`config.mk`:
```
export PLATFORM = ihp-sg13g2
export DESIGN_NAME = pipeline_hazard_ctrl
export DESIGN_NICKNAME = d
export VERILOG_FILES = /design/src/rtl/pipeline_hazard_ctrl_pkg.sv /design/src/rtl/pipeline_hazard_ctrl_sat_counter.sv /design/src/rtl/pipeline_hazard_ctrl.sv
export SDC_FILE = /design/constraint.sdc
export NUM_CORES = 1
export LEC_CHECK = 0
export BUFFER_PORTS_ARGS = -buffer_cell sg13g2_buf_4
export CAP_MARGIN = 10
export CORE_ASPECT_RATIO = 1.4
export CORE_MARGIN = 20
export CORE_UTILIZATION = 46
export DETAILED_ROUTE_END_ITERATION = 8
export MAX_ROUTING_LAYER = Metal4
export PLACE_DENSITY = 0.69
export SETUP_SLACK_MARGIN = 0.3
export SYNTH_ARGS = -nofsm -noshare
export SYNTH_HDL_FRONTEND = slang
export SYNTH_SLANG_ARGS = --single-unit
```
`constraint.sdc`:
```
create_clock -name CLK -period 3.9 [get_ports CLK]
set_clock_uncertainty 0.05 [all_clocks]
set_input_delay 0.585 -clock CLK [delete_from_list [all_inputs] [get_ports CLK]]
set_output_delay 0.585 -clock CLK [all_outputs]
set_load 0.1 [all_outputs]
```
`src/rtl/pipeline_hazard_ctrl_pkg.sv`:
```
// Shared types for the pipeline hazard controller: PC select encoding,
// controller states and register-index width.
package hazard_ctrl_pkg;
  localparam int REG_W = 5;

  typedef enum logic [1:0] {
    PCSEL_NPC    = 2'd0,
    PCSEL_BRANCH = 2'd1,
    PCSEL_JUMP   = 2'd2,
    PCSEL_JR     = 2'd3
  } pc_sel_t;

  typedef enum logic [1:0] {
    RUN        = 2'd0,
    LU_STALL   = 2'd1,
    HALT_DRAIN = 2'd2,
    HALTED     = 2'd3
  } hz_state_t;
endpackage

```
`src/rtl/pipeline_hazard_ctrl_sat_counter.sv`:
```
// Saturating up-counter used for the stall/flush performance counters.
// Holds at all-ones instead of wrapping; i_clear is synchronous.
module sat_counter #(
  parameter int CNT_W = 32
) (
  input  logic             i_clk,
  input  logic             i_clear,
  input  logic             i_inc,
  output logic [CNT_W-1:0] o_cnt
);
  logic [CNT_W-1:0] r_cnt;

  always_ff @(posedge i_clk) begin
    if (i_clear) begin
      r_cnt <= '0;
    end else if (i_inc && (r_cnt != {CNT_W{1'b1}})) begin
      r_cnt <= r_cnt + 1'b1;
    end
  end

  assign o_cnt = r_cnt;
endmodule

```
`src/rtl/pipeline_hazard_ctrl.sv`:
```
// Pipeline hazard controller: per-register enable/flush, PC select and
// enable, halt drain and stall/flush perf counters.
//   state      | meaning
//   RUN        | normal issue; hazards detected here
//   LU_STALL   | extra load-use bubbles, lu_cnt remaining
//   HALT_DRAIN | bubbles fed at IF_ID until the pipe is empty
//   HALTED     | frozen, halted=1 until reset
module pipeline_hazard_ctrl
  import hazard_ctrl_pkg::*;
#(
  parameter int NSTAGE   = 4,
  parameter int BR_STAGE = 2,
  parameter int LU_STALL = 1,
  parameter int CNT_W    = 32
) (
  input  logic              CLK,
  input  logic              nRST,
  input  logic              ihit,
  input  logic              dhit,
  input  logic              dmemREN,
  input  logic              dmemWEN,
  input  logic              br_taken,
  input  pc_sel_t           jump_IF_ID,
  input  logic              halt_IF_ID,
  input  logic              dREN_ID_EX,
  input  logic [REG_W-1:0]  Rt_ID_EX,
  input  logic [REG_W-1:0]  Rs_IF_ID,
  input  logic [REG_W-1:0]  Rt_IF_ID,
  input  logic              uses_rt_IF_ID,
  output logic [NSTAGE-1:0] enable,
  output logic [NSTAGE-1:0] flush,
  output logic              enable_pc,
  output pc_sel_t           PCSrc,
  output logic              halted,
  output logic [CNT_W-1:0]  stall_cnt,
  output logic [CNT_W-1:0]  flush_cnt
);
  localparam logic [NSTAGE-1:0] BR_MASK = NSTAGE'((1 << (BR_STAGE + 1)) - 1);

  hz_state_t  r_state, w_next_state;
  logic [1:0] r_lu_cnt, w_lu_next;
  logic [2:0] r_dr_cnt, w_dr_next;
  logic       w_dwait, w_load_use, w_stall_inc, w_flush_inc;

  assign w_dwait    = (dmemREN | dmemWEN) & ~dhit;
  assign w_load_use = dREN_ID_EX && (Rt_ID_EX != '0) &&
                      ((Rt_ID_EX == Rs_IF_ID) || (uses_rt_IF_ID && (Rt_ID_EX == Rt_IF_ID)));

  always_ff @(posedge CLK) begin
    if (!nRST) begin
      r_state  <= RUN;
      r_lu_cnt <= '0;
      r_dr_cnt <= '0;
    end else begin
      r_state  <= w_next_state;
      r_lu_cnt <= w_lu_next;
      r_dr_cnt <= w_dr_next;
    end
  end

  always_comb begin
    enable       = '1;
    flush        = '0;
    enable_pc    = 1'b1;
    PCSrc        = PCSEL_NPC;
    halted       = 1'b0;
    w_next_state = r_state;
    w_lu_next    = r_lu_cnt;
    w_dr_next    = r_dr_cnt;
    w_flush_inc  = 1'b0;
    if (!nRST) begin
      enable    = '0;
      flush     = '1;
      enable_pc = 1'b0;
    end else if (r_state == HALTED) begin
      enable    = '0;
      enable_pc = 1'b0;
      halted    = 1'b1;
    end else if (w_dwait) begin
      enable    = '0;
      enable_pc = 1'b0;
    end else if (br_taken) begin
      // A branch waiting on fetch freezes everything so the redirect is not lost.
      if (ihit) begin
        PCSrc        = PCSEL_BRANCH;
        flush        = BR_MASK;
        w_flush_inc  = 1'b1;
        w_next_state = RUN;
      end else begin
        enable    = '0;
        enable_pc = 1'b0;
      end
    end else if (r_state == hazard_ctrl_pkg::LU_STALL) begin
      enable[0] = 1'b0;
      flush[1]  = 1'b1;
      enable_pc = 1'b0;
      if (r_lu_cnt <= 2'd1) begin
        w_next_state = RUN;
        w_lu_next    = '0;
      end else begin
        w_lu_next = r_lu_cnt - 2'd1;
      end
    end else if (r_state == HALT_DRAIN) begin
      enable_pc = 1'b0;
      flush[0]  = 1'b1;
      if (r_dr_cnt <= 3'd1) begin
        w_next_state = HALTED;
        w_dr_next    = '0;
      end else begin
        w_dr_next = r_dr_cnt - 3'd1;
      end
    end else if (w_load_use) begin
      enable[0] = 1'b0;
      flush[1]  = 1'b1;
      enable_pc = 1'b0;
      if (LU_STALL > 1) begin
        w_next_state = hazard_ctrl_pkg::LU_STALL;
        w_lu_next    = 2'(LU_STALL - 1);
      end
    end else if (halt_IF_ID) begin
      enable_pc    = 1'b0;
      flush[0]     = 1'b1;
      w_next_state = HALT_DRAIN;
      w_dr_next    = 3'(NSTAGE - 1);
    end else if ((jump_IF_ID != PCSEL_NPC) && ihit) begin
      PCSrc       = jump_IF_ID;
      flush[0]    = 1'b1;
      w_flush_inc = 1'b1;
    end else if (!ihit) begin
      enable_pc = 1'b0;
      enable[0] = 1'b0;
      flush[1]  = 1'b1;
    end
  end

  assign w_stall_inc = nRST && !enable_pc &&
                       ((r_state == RUN) || (r_state == hazard_ctrl_pkg::LU_STALL));

  sat_counter #(.CNT_W(CNT_W)) u_stall_cnt (
    .i_clk  (CLK),
    .i_clear(!nRST),
    .i_inc  (w_stall_inc),
    .o_cnt  (stall_cnt)
  );

  sat_counter #(.CNT_W(CNT_W)) u_flush_cnt (
    .i_clk  (CLK),
    .i_clear(!nRST),
    .i_inc  (w_flush_inc),
    .o_cnt  (flush_cnt)
  );
endmodule

```
==> results of run 1 <==
## worst min-delay path by stage
stage                     start  depth (start not counted)           to  slack (ns)
floorplan           r_dr_cnt[2]                          2  r_dr_cnt[2]        0.22
finish              r_lu_cnt[1]                          2  r_lu_cnt[1]        0.25
global placement    r_lu_cnt[1]                          2  r_lu_cnt[1]        0.23
CTS                 r_lu_cnt[1]                          2  r_lu_cnt[1]        0.25
global route        r_lu_cnt[1]                          2  r_lu_cnt[1]        0.28
detailed placement  r_lu_cnt[1]                          2  r_lu_cnt[1]        0.24
## placed cells by master, fill, tap and decap left out
cell type  count
a21o_1        16
a21o_2         1
a21oi_1       27
a221oi_1       3
a22oi_1        1
and2_1        38
and3_1         5
and4_1         8
and4_2         1
buf_1         35
buf_16        16
buf_4        102
buf_8          1
dfrbpq_1      71
inv_1         48
inv_2          2
mux2_1        35
nand2_1       39
nand2_2        1
nand2b_1       3
nand3_1       27
nand3b_1       5
nand4_1       26
nor2_1        55
nor2b_1        2
nor3_1        36
nor3_2         3
nor4_1        14
nor4_2         7
o21ai_1       27
or2_1          3
or3_1         11
or4_1          6
tiehi         71
xnor2_1        1
xor2_1        10
## state kept, by name, summed over array words and instances (netlist names)
signal             cells
r_state                2
r_dr_cnt               3
r_lu_cnt               2
u_stall_cnt.o_cnt     32
u_flush_cnt.o_cnt     32
## layer usage
metal	global-route usage (%)	vias to the layer above	wire length [µm]
Metal1	-	2338	-
Metal2	22.5	2005	10200
Metal3	11.3	153	7380
Metal4	0.224	0	739
Metal5	-	-	0
## layout make-up
type / instances / area (µm²)
multi-input cells: 411 / 4360
repair buffers: 137 / 1730
flip-flops and latches: 71 / 3480
clock inverters: 9 / 49.0
clock buffers: 17 / 749
fillers: 940 / 6590
inverters: 41 / 227
tie cells: 71 / 515
## through the flow
stage / hold WS (ns) / std cells / setup slack, ns / utilization, % / power, µW
3_3_place_gp: 0.233 / 731 / 1.40 / 58.3 / 1160
2_1_floorplan: 0.218 / 633 / 1.29 / - / 1120
4_1_cts: 0.248 / 757 / 1.40 / 62.8 / 2050
3_5_place_dp: 0.239 / 731 / 1.40 / 58.3 / 1160
5_1_grt: 0.278 / 757 / 1.30 / 62.8 / 2090
6_report: 0.247 / 757 / 1.44 / 62.8 / 2040
## logic make-up after synthesis
| family | Yosys count |
|---|---|
| buffers and inverters | 80 |
| multiplexers | 35 |
| flip-flops | 71 |
| AND/OR/NAND/NOR | 290 |
| XOR/XNOR | 11 |
| AO/OA/AOI/OAI | 75 |
| other | 1 |
## worst register-to-register path, stage delays in order (launching register included)
cell and delay (ns):
dfrbpq_1 0.23, nand4_1 0.36, nor4_2 0.26, nand3_1 0.17, or3_1 0.23, buf_1 0.16
nor3_1 0.14, mux2_1 0.19
## where the power goes
group / internal (µW) / switching, µW / total, µW
Clock: 620 / 259 / 879
Sequential: 997 / 8.24 / 1010
Combinational: 48.2 / 104 / 153
Total: 1660 / 372 / 2040
==> results.py, run 1 <==
metrics = {
    "route": {
        "ant_nets": 0,
        "firstDrtPassIters": 4,
        "route.vias.total": 4496,
        "drc": 0,
        "drtIter0Drc": 300,
        "routed_wl_um": 18300,
        "drt-wirelength-per-cell_um": 24.2,
        "vias_per_cell": 5.94,
    },
    "global_route": {
        "grt_pass1_vias": 4350,
        "antenna_found_initial": 0,
        "grt_pass1_wl_um": 28600,
        "grt_overflow": 0,
        "grt.total_usage_pct": 11.4,
        "grt_max_degree": 17,
    },
    "timing": {
        "fin_crit_ns": 2.46,
        "slew_headroom_pct": 81.2,
        "min_period_over_period_pct": 63.2,
        "finalMaxSlewViolations": 0,
        "fmax_mhz": 406,
        "setup-tns-final_ns": 0,
        "worst_slew_pin_slew_ns": 0.472,
        "finalHoldViolCount": 0,
        "setup_violations": 0,
        "grt_setup_unrepaired": "false",
        "drv_fanout": 1,
    },
    "place": {
        "dpl_cell_area_um2": 10300,
        "io_buffers": 102,
        "place_congestion": 0.667,
        "place_hpwl_um": 14500,
    },
    "critical_path": {
        "ff2ff_setup_slack_ns": 1.98,
        "cp_top_family": "compound AO/OA/AOI/OAI gates",
        "cp.required_ns": 3.26,
        "worst_setup_path_end_kind": "output port",
        "worstPathCellList": "buf_4, xor2_1, nor4_1, a22oi_1, o21ai_1, nor2_1, buf_4",
        "path_common_cell": "buf_4",
        "cp.depth": 7,
        "cp_max_fo": 8,
        "cp_slowest_cell": "o21ai_1",
        "endpoint": "PCSrc[0]",
        "reg2reg_depth": 7,
        "rr_endpoint": "u_flush_cnt.o_cnt[23]",
        "critPathMaxStageDelay_ns": 0.44,
        "critPathKind": "in2out",
        "crit_path_start_kind": "primary input",
        "startpoint": "Rt_ID_EX[0]",
        "arrival_ns": 1.83,
        "regToRegStartpoint": "u_flush_cnt.o_cnt[1]",
        "path_buf_inv": 2,
    },
    "synthesis": {
        "synth_top_area_share_pct": 41.0,
        "synth_compound_area_share_pct": 8.98,
        "netlist_area_um2": 8490,
        "yosys-top-cells-count": "dfrbpq_1, nor2_1, inv_1, nand2_1, and2_1",
        "synth_top_cell_by_area": "dfrbpq_1",
        "synth_comb_area_leader": "simple AND/OR/NAND/NOR gates",
        "yosys.area_share.xor_xnor_pct": 1.88,
        "ys_seq_area_share_pct": 41.0,
        "synth-seq-cells": 71,
        "synth-simple-area-share_pct": 33.0,
        "syn_inst": 563,
        "ys.flop_type": "dfrbpq_1",
        "yosys-top-cells-area": "dfrbpq_1, mux2_1, nor2_1",
        "syn_area_per_cell_um2": 15.1,
        "yosys-mux-area-fraction_pct": 7.48,
        "synth_most_common_cell": "dfrbpq_1",
        "ys_warn_count": 1,
        "synth.distinct_cells": 37,
    },
    "clocking": {
        "cts_resized": 0,
        "clk_pin_slew_ns": 0.03,
        "cts-root-buf": "buf_8",
        "cts.sinks": 71,
        "cts_tree": "done",
        "clk_latency_ns": 0.29,
        "cts_max_level": 4,
        "ctsHoldBuffers": 0,
        "cts_made_buffers": 17,
        "clk_path_buf_depth": 2,
        "postCtsSetupBuffers": 0,
    },
    "die": {
        "pin_count": 103,
        "die_w_um": 155,
        "tap_cells": 0,
        "rows": 41,
        "coreArea_um2": 17700,
        "die_h_um": 201,
        "dieArea_um2": 31100,
        "start_util_pct": 47.9,
    },
    "run_status": {
        "violations": "fanout limit",
        "outcome": "finished, violations left",
    },
    "cells_and_area": {
        "final_area_um2": 11100,
        "nets": 777,
        "area_growth_pct": 31.0,
        "drive_gt1_share_pct": 17.7,
        "antenna_cells": 0,
    },
    "power_and_ir_drop": {
        "cellPowerDensity_nw_per_um2": 183,
        "p_leak_uw": 0.480,
        "vdd_drop_max_uv": 2060,
    },
    "hold_path": {
        "hp-class": "reg2reg",
    },
    "run": {
        "cap_viol_max_count": 0,
    },
}
Power figures use the tool's default switching activity.
==> run 2: changes to the inputs <==
--- a/config.mk
+++ b/config.mk
@@ -12,7 +12,7 @@
 export CORE_UTILIZATION = 46
 export DETAILED_ROUTE_END_ITERATION = 8
 export MAX_ROUTING_LAYER = Metal4
-export PLACE_DENSITY = 0.69
+export PLACE_DENSITY = 0.72
 export SETUP_SLACK_MARGIN = 0.3
 export SYNTH_ARGS = -nofsm -noshare
 export SYNTH_HDL_FRONTEND = slang
==> constraint.sdc (replaced) <==
create_clock -name CLK -period 2.2 [get_ports CLK]
set_clock_uncertainty 0.05 [all_clocks]
set_input_delay 0.33 -clock CLK [delete_from_list [all_inputs] [get_ports CLK]]
set_output_delay 0.33 -clock CLK [all_outputs]
set_load 0.1 [all_outputs]
==> run 2 against run 1 <==
The run still ends with fanout limit unresolved; count of clock-buffer cells in the layout did not move; die area did not move; routed wire length rose by 4.4%; non-clock buffer count rose by 16; total power rose by 78%; first-iteration DRC count rose by 5.0%; global-route usage rose by 0.53 points; combinational power rose by 86%; via count rose by 1.2%; setup slack got worse by 1.1 ns; sequential share of layout area fell by 0.45 points; critical path depth rose by 1; highest routed layer unchanged.
==> results.py, run 2 (synthesis results as in run 1) <==
metrics = {
    "hold_path": {
        "worstHoldPathCells": 3,
        "whs_endpoint": "r_dr_cnt[1]",
        "hp-class": "in2reg",
        "worstHoldStart": "halt_IF_ID",
    },
    "clocking": {
        "clk_path_buf_depth": 2,
        "clk_pin_slew_ns": 0.03,
        "cts.sinks": 71,
        "cts-root-buf": "buf_8",
        "cts_made_buffers": 17,
        "cts_max_level": 4,
        "clk_latency_ns": 0.29,
        "cts_tree": "done",
    },
    "run_status": {
        "violations": "fanout limit",
        "outcome": "finished, violations left",
    },
    "timing": {
        "grt_setup_unrepaired": "false",
        "fin_crit_ns": 1.82,
        "min_period_over_period_pct": 82.9,
        "worst_slew_pin_slew_ns": 0.384,
        "finalHoldViolCount": 0,
        "drv_fanout": 1,
        "slew_headroom_pct": 84.7,
        "setup_violations": 0,
        "fmax_mhz": 548,
        "setup-tns-final_ns": 0,
        "finalMaxSlewViolations": 0,
    },
    "route": {
        "vias_per_cell": 5.89,
        "drt-wirelength-per-cell_um": 24.7,
        "drc": 0,
        "drtIter0Drc": 315,
        "route.vias.total": 4550,
        "firstDrtPassIters": 4,
        "ant_nets": 0,
        "routed_wl_um": 19100,
    },
    "die": {
        "dieArea_um2": 31100,
        "die_h_um": 201,
        "pin_count": 103,
        "coreArea_um2": 17700,
        "die_w_um": 155,
        "tap_cells": 0,
        "rows": 41,
        "start_util_pct": 47.9,
    },
    "critical_path": {
        "reg2reg_depth": 7,
        "worst_setup_path_end_kind": "output port",
        "crit_path_start_kind": "primary input",
        "cp_max_fo": 3,
        "arrival_ns": 1.44,
        "rr_endpoint": "u_flush_cnt.o_cnt[24]",
        "regToRegStartpoint": "u_flush_cnt.o_cnt[1]",
        "cp.required_ns": 1.82,
        "critPathKind": "in2out",
        "ff2ff_setup_slack_ns": 0.41,
    },
    "cells_and_area": {
        "drive_gt1_share_pct": 18.9,
        "final_cell_mix": "buf_4, tiehi, dfrbpq_1",
        "final_area_um2": 11300,
        "area_growth_pct": 33.0,
        "final_common_cell": "buf_4",
        "antenna_cells": 0,
        "nets": 793,
    },
    "global_route": {
        "grt_overflow": 0,
        "grt_pass1_vias": 4497,
        "grt_max_degree": 17,
        "antenna_found_initial": 0,
        "grt.total_usage_pct": 11.9,
        "grt_pass1_wl_um": 30000,
    },
    "power_and_ir_drop": {
        "cellPowerDensity_nw_per_um2": 321,
        "vdd_drop_max_uv": 3920,
        "finalPower_uw": 3620,
        "p_leak_uw": 0.470,
        "power_frac_comb_pct": 7.9,
        "internal-power_uw": 2960,
        "pwr-share-clk_pct": 43.0,
        "seqPwrFrac_pct": 49.2,
        "switching_share_pct": 18.4,
        "switchingPower_uw": 665,
    },
    "place": {
        "io_buffers": 102,
        "place_hpwl_um": 15100,
        "place_congestion": 0.663,
        "dpl_cell_area_um2": 10400,
    },
    "run": {
        "cap_viol_max_count": 0,
    },
}
run 2: changes by cell type in the layout (fill, tap and decap cells not counted), sizes merged:
cell,previous run,this run
buf,154,170
run 2: worst max-delay path, cell delays in order:
cell,delay [ns]
buf_4,0.07
or4_1,0.20
o21ai_1,0.17
nand3b_1,0.13
a21oi_2,0.07
nor4_2,0.15
a21o_1,0.16
buf_4,0.16
run 2: worst max-delay path by stage:
stage / startpoint / endpoint / slack, ns / cells after the start
3_3_place_gp: Rt_ID_EX[4] / flush[0] / 0.31 / 8
5_1_grt: u_flush_cnt.o_cnt[1] / u_flush_cnt.o_cnt[3] / 0.31 / 8
4_1_cts: r_state[1] / PCSrc[0] / 0.32 / 6
3_5_place_dp: Rt_ID_EX[4] / u_flush_cnt.o_cnt[7] / 0.25 / 9
2_1_floorplan: Rt_ID_EX[4] / flush[1] / 0.20 / 7
6_report: Rt_ID_EX[4] / flush[0] / 0.38 / 8
run 2: final cells by class:
| cell class | instances | area [µm²] |
|---|---|---|
| Fill cell | 930 | 6420 |
| Multi-Input combinational cell | 411 | 4380 |
| Sequential cell | 71 | 3480 |
| Timing Repair Buffer | 153 | 1890 |
| Clock buffer | 17 | 749 |
| Tie cell | 71 | 515 |
| Inverter | 41 | 227 |
| Clock inverter | 9 | 49.0 |
run 2: power groups by stage:
| stage | logic, µW | clock network (µW) | registers, µW |
|---|---|---|---|
| after detailed placement | 279 | 0 | 1800 |
| final | 285 | 1560 | 1780 |
| after floorplan | 162 | 0 | 1820 |
| after global routing | 306 | 1640 | 1780 |
| after CTS | 281 | 1580 | 1780 |
| after global placement | 271 | 0 | 1800 |
run 2: through the flow:
| step | utilization (%) | hold WS (ns) | setup WS, ns | cells |
|---|---|---|---|---|
| floorplan | - | 0.218 | 0.203 | 633 |
| global placement | 59.0 | 0.233 | 0.305 | 742 |
| detailed placement | 59.0 | 0.250 | 0.252 | 742 |
| CTS | 63.6 | 0.188 | 0.315 | 770 |
| global route | 63.8 | 0.204 | 0.305 | 773 |
| finish | 63.8 | 0.201 | 0.376 | 773 |
run 2: what timing repair did:
item,CTS,global route
resized for setup,0,4
hold buffers,0,0
pin swaps,1,2
setup buffers,2,3
setup endpoints to repair,3,11
endpoints found under the hold margin,0,0
run 2: per-layer routing:
layer / vias up / wire (µm) / GRT usage (%)
Metal2: 2038 / 10900 / 24.0
Metal5: - / 0 / -
Metal3: 138 / 7460 / 11.7
Metal1: 2374 / - / -
Metal4: 0 / 739 / 0.0299
